[src/rtl/seg7_scan_controller.sv]
// seg7_scan_controller
// Converts a binary value to four BCD digits with a sequential shift-add-3
// (double-dabble) engine. The stored digits are time-multiplexed onto one
// shared BCD-to-7-segment decoder, with active-low digit enables.
//
// Handshake: load is a strobe that is sampled only while busy=0. On the
// accepting edge busy rises. It stays high for DATA_WIDTH edges and falls on
// the edge that publishes the result. load pulses seen while busy=1 are
// dropped. There is no queueing and no restart. The display register keeps
// the previous result until that final edge, so no partial digits are shown.

module seg7_scan_controller #(
    parameter int DATA_WIDTH    = 10,
    parameter int REFRESH_DIV   = 50000,
    parameter int BLANK_LEADING = 1
) (
    input  logic                  clk,
    input  logic                  rst_n,
    input  logic                  load,
    input  logic [DATA_WIDTH-1:0] value,
    output logic                  busy,
    output logic [3:0]            digit_bcd,
    output logic [3:0]            digit_sel,
    output logic                  o_dbg_state
);

    // Four BCD digits sit above the binary field in one shift register
    localparam int BCD_W = 16;
    localparam int SR_W  = BCD_W + DATA_WIDTH;
    localparam int CNT_W = $clog2(DATA_WIDTH);
    localparam int PRE_W = $clog2(REFRESH_DIV);

    localparam logic [CNT_W-1:0] LAST_STEP = CNT_W'(DATA_WIDTH - 1);
    localparam logic [PRE_W-1:0] PRE_LAST  = PRE_W'(REFRESH_DIV - 1);

    typedef enum logic {
        S_IDLE = 1'b0,
        S_CONV = 1'b1
    } state_t;

    // Conversion engine state
    state_t             r_state;
    logic               r_busy;
    logic [CNT_W-1:0]   r_iter;
    logic [SR_W-1:0]    r_shift;
    logic [BCD_W-1:0]   r_disp;

    // Scanner state
    logic [PRE_W-1:0]   r_pre;
    logic [1:0]         r_idx;
    logic [3:0]         r_sel;
    logic [3:0]         r_bcd;

    // Combinational helpers
    logic [SR_W-1:0]    w_step;
    logic               w_last;
    logic [BCD_W-1:0]   w_disp_next;
    logic               w_pre_tc;
    logic [1:0]         w_idx_next;
    logic [3:0]         w_nib;
    logic [3:0]         w_zero_above;
    logic [3:0]         w_bcd_next;

    // One double-dabble step: add 3 to every BCD nibble >= 5, then shift left.
    // Each nibble is <= 9 before the add, so the 4-bit sum cannot overflow.
    always_comb begin
        w_step = r_shift;
        for (int k = 0; k < 4; k++) begin
            if (r_shift[DATA_WIDTH + 4*k +: 4] >= 4'd5) begin
                w_step[DATA_WIDTH + 4*k +: 4] = r_shift[DATA_WIDTH + 4*k +: 4] + 4'd3;
            end
        end
        w_step = w_step << 1;
    end

    // Final step detection and the display value that will hold after this edge
    always_comb begin
        w_last      = (r_state == S_CONV) && (r_iter == LAST_STEP);
        w_disp_next = w_last ? w_step[SR_W-1 -: BCD_W] : r_disp;
    end

    // Conversion FSM: capture on load in IDLE, step once per cycle in CONV
    always_ff @(posedge clk or negedge rst_n) begin
        if (!rst_n) begin
            r_state <= S_IDLE;
            r_busy  <= 1'b0;
            r_iter  <= '0;
            r_shift <= '0;
            r_disp  <= '0;
        end else begin
            case (r_state)
                S_IDLE: begin
                    if (load) begin
                        r_shift <= {{BCD_W{1'b0}}, value};
                        r_iter  <= '0;
                        r_busy  <= 1'b1;
                        r_state <= S_CONV;
                    end
                end
                S_CONV: begin
                    r_shift <= w_step;
                    if (w_last) begin
                        r_disp  <= w_step[SR_W-1 -: BCD_W];
                        r_iter  <= '0;
                        r_busy  <= 1'b0;
                        r_state <= S_IDLE;
                    end else begin
                        r_iter <= r_iter + 1'b1;
                    end
                end
                default: begin
                    r_state <= S_IDLE;
                    r_busy  <= 1'b0;
                end
            endcase
        end
    end

    // Scan timing: prescaler terminal count advances the digit index
    always_comb begin
        w_pre_tc   = (r_pre == PRE_LAST);
        w_idx_next = w_pre_tc ? r_idx + 2'd1 : r_idx;
    end

    // Leading-zero detection on the display value seen after this edge.
    // w_zero_above[k] is set when nibble k and every higher nibble are zero.
    // The units digit (k=0) is never blanked.
    always_comb begin
        w_zero_above[3] = (w_disp_next[15:12] == 4'd0);
        w_zero_above[2] = w_zero_above[3] && (w_disp_next[11:8] == 4'd0);
        w_zero_above[1] = w_zero_above[2] && (w_disp_next[7:4] == 4'd0);
        w_zero_above[0] = 1'b0;
        w_nib           = w_disp_next[4*w_idx_next +: 4];
        if ((BLANK_LEADING != 0) && w_zero_above[w_idx_next]) begin
            w_bcd_next = 4'hF;
        end else begin
            w_bcd_next = w_nib;
        end
    end

    // Free-running scanner. Select and nibble are registered together from the
    // same next index and next display value, so they switch on one edge and a
    // display update on a scan edge applies to the newly selected digit.
    always_ff @(posedge clk or negedge rst_n) begin
        if (!rst_n) begin
            r_pre <= '0;
            r_idx <= 2'd0;
            r_sel <= 4'b1110;
            r_bcd <= 4'h0;
        end else begin
            r_pre <= w_pre_tc ? '0 : r_pre + 1'b1;
            r_idx <= w_idx_next;
            r_sel <= ~(4'b0001 << w_idx_next);
            r_bcd <= w_bcd_next;
        end
    end

    assign busy        = r_busy;
    assign digit_bcd   = r_bcd;
    assign digit_sel   = r_sel;
    assign o_dbg_state = r_state;

endmodule

[config.mk]
export PLATFORM = ihp-sg13g2
export DESIGN_NAME = seg7_scan_controller
export DESIGN_NICKNAME = d
export VERILOG_FILES = /design/src/rtl/seg7_scan_controller.sv
export SDC_FILE = /design/constraint.sdc
export NUM_CORES = 1
export LEC_CHECK = 0
export ABC_AREA = 1
export ABC_CLOCK_PERIOD_IN_PS = 1700
export BUFFER_PORTS_ARGS = -buffer_cell sg13g2_buf_2
export CORE_ASPECT_RATIO = 1.1
export CORE_MARGIN = 20
export CORE_UTILIZATION = 50
export CTS_CLUSTER_DIAMETER = 150
export DETAILED_ROUTE_END_ITERATION = 8
export PLACE_DENSITY = 0.68
export SYNTH_ARGS = -nofsm -noshare
export SYNTH_HDL_FRONTEND = slang
export SYNTH_SLANG_ARGS = --single-unit
[constraint.sdc]
create_clock -name clk -period 1.7 [get_ports clk]
set_clock_uncertainty 0.1 [all_clocks]
set_input_delay 0.255 -clock clk [delete_from_list [all_inputs] [get_ports clk]]
set_output_delay 0.255 -clock clk [all_outputs]
set_load 0.05 [all_outputs]
==> results.ini <==
[timing]
slew_viol_final = 0
setup_violations = 0
fin_crit_ps = 1600
worst_pin_slew_ps = 234
drv_fanout = 1
slew_headroom = 0.907
hold_violations = 0
timing.final.ws_setup_ps = 101
fin_crit_sh = 0.941
fmax_ghz = 0.625
whs_ps = 42.9

[floorplan]
tap_cells = 0
initial_core_util = 0.522
fp-row-count = 30
dieArea_sq_mm = 0.0232
coreArea_sq_mm = 0.0121
die-width_um = 147
io_pins = 23
dieHeight_um = 158

[cells_and_area]
layout-drive-gt1-share = 0.0992
design_area_sq_mm = 0.00730
antenna_cells = 0
final_cells = 484
n_fill_cell = 644
fin_nets = 493
area_delta_synth_final_pct = 15.9

[detailed_routing]
drtIter0Drc = 100
drt-vias-per-instance = 5.56
wirelength_um = 9830
num_vias = 2689
firstDrtPassIters = 4
antenna_left = 0
routedWlPerCell_um = 20.3
drc = 0

[pwr]
peakVddDrop_v = 0.0116
netSwitchingFraction = 0.254
power_mw = 5.83
power.share.clock = 0.203
seqPwrFrac = 0.564
power.share.combinational = 0.233
p_leak_nw = 337
powerDensity_mw_per_mm2 = 798
switching_power_mw = 1.48
p_int_mw = 4.35

[clocking]
clock_sinks = 74
cts.path.max_buffers = 2
cts_buffers = 17
htreeDepth = 4
clkLatencyLatePin_ps = 340
cts_resized = 0
cts_root_buffer = buf_4
clk_pin_slew_ps = 30
cts_tree = done

[grt]
antenna_found_initial = 0
grt_usage = 0.0643
grt_max_degree = 17
grt_pass1_vias = 2921
globalRouteOverflowTotal = 0
grt_pass1_wl_um = 16800

[setup_path]
critPathMaxStageDelay_ps = 230
crit_arrival_ps = 1720
critical_path_buf_inv_count = 3
crit_required_ps = 1820
cp-end-kind = register
crit_type = register to register
path_cells = nand2b_1, nor2_1, nand3_1, buf_4, buf_1, buf_1, nor2_1, nor2b_1, nor2_1, a21oi_1, nor2_1, nand2_1, nand2_1
critical_path.most_common_cell = nor2_1
cpLargestDelayFamily = simple AND/OR/NAND/NOR gates
start_kind = register
critical_path_peak_fanout = 8
cpMaxStageDelayCell = dfrbpq_1

[placement]
dp_cells = 450
place_ws_ps = 146
post_dp_cell_area_sq_mm = 0.00670
port_buffers = 22
place_hpwl_um = 7390
gp_congestion = 0.476

[yosys]
syn_area_sq_mm = 0.00631
synth_seq_cells = 74
synth_fp_nets = 414
synth_top_area_cell = dfrbpq_1
yosysSeqAreaShare = 0.575
syn_area_per_cell_sq_um = 15.7
netlist_instances = 401
netlist.area_leader.share = 0.575
ys_top_cells_by_area = dfrbpq_1 (57%), nand2_1 (12%), o21ai_1 (5.2%), inv_1 (4.5%), nor2_1 (3.5%)
synth_cell_types = 23
synth_warnings = 1

[outcome]
violations = max-fanout violations
status = finished with violations

[job]
maxCapViolations = 0

[worst_hold_path]
hp-class = input pin to async pin

[flip-flops by register name, indices dropped and copies added (netlist names)]
register     flops
digit_sel        4
r_shift         26
r_disp          16
busy             1
r_idx            2
o_dbg_state      1
r_iter           4
r_pre           16
digit_bcd        4
[what timing repair did]
item	CTS	global route
setup endpoints to repair	0	4
setup buffers	0	1
hold buffers	10	0
hold endpoints to repair	10	0
[synth_stat cells]
| cell type | number |
|---|---|
| a21o_1 | 1 |
| a21oi_1 | 13 |
| a22oi_1 | 1 |
| and2_1 | 1 |
| buf_1 | 8 |
| dfrbpq_1 | 74 |
| inv_1 | 52 |
| mux2_1 | 3 |
| nand2_1 | 100 |
| nand2_2 | 3 |
| nand2b_1 | 7 |
| nand3_1 | 18 |
| nand4_1 | 4 |
| nor2_1 | 30 |
| nor2b_1 | 14 |
| nor2b_2 | 1 |
| nor3_1 | 14 |
| nor3_2 | 3 |
| nor4_1 | 3 |
| o21ai_1 | 36 |
| or2_1 | 1 |
| xnor2_1 | 13 |
| xor2_1 | 1 |
[cells in the final DEF, fill, tap and decap left out, drive strengths merged]
cell         synthesis  routed
nor4                 3       3
nand2              103     103
dlygate4sd3          0      10
a21oi               13      13
nor2b               15      15
a22oi                1       1
and2                 1       1
dfrbpq              74      74
or2                  1       1
nor2                30      30
nand2b               7       7
buf                  8      75
nor3                17      17
a21o                 1       1
nand3               18      18
o21ai               36      36
xor2                 1       1
mux2                 3       3
xnor2               13      13
inv                 52      58
nand4                4       4
[power groups by stage]
stage	combinational [mW]	sequential, mW	clock [mW]
finish	1.36	3.29	1.18
global route	1.56	3.32	1.26
CTS	1.37	3.29	1.20
detailed placement	1.35	3.31	0
global placement	1.32	3.31	0
floorplan	0.894	3.37	0
[through the flow]
| stage | setup TNS, ps | utilization |
|---|---|---|
| finish | 0 | 0.605 |
| global route | -228 | 0.605 |
| CTS | 0 | 0.603 |
| detailed placement | 0 | 0.555 |
| global placement | 0 | 0.555 |
| floorplan | 0 | - |
[routing by layer]
metal	share of wire	up-vias	wire (um)	GRT usage
Metal1	-	1499	-	-
Metal3	0.47	13	4630	0.103
Metal5	0	-	0	0
Metal4	0.0077	0	76	0.000410
Metal2	0.52	1177	5130	0.162
[area by class of cell]
type / instances / area (sq um) / area share
Sequential cell: 74 / 3630 / 0.496
Multi-Input combinational cell: 267 / 2340 / 0.320
Timing Repair Buffer: 68 / 633 / 0.0867
Inverter: 52 / 283 / 0.0387
Clock buffer: 17 / 392 / 0.0537
Clock inverter: 6 / 32.7 / 0.00447
[worst paths after layout]
kind                            slack, ps  cells after the start      endpoint      start
worst max-delay path                  100                     13  digit_bcd[0]  r_iter[0]
worst min-delay path                   40                      1      r_idx[0]      rst_n
worst max register to register        100                     13  digit_bcd[0]  r_iter[0]
worst min register to register        180                      1      r_pre[1]   r_pre[1]
max in group asynchronous             940                      3   r_shift[10]      rst_n
min in group clk                       80                      3    r_shift[0]       load
[logic make-up (layout without fill, tap and decap cells)]
logic type,count (synthesis),count (layout),share of synthesized area
compound gates,51,51,0.0742
xor+xnor,14,14,0.0322
buf+inv,60,143,0.0541
flops,74,74,0.575
mux,3,3,0.00863
simple gates,199,199,0.256
Note: power is estimated with default switching activity, not from simulation.
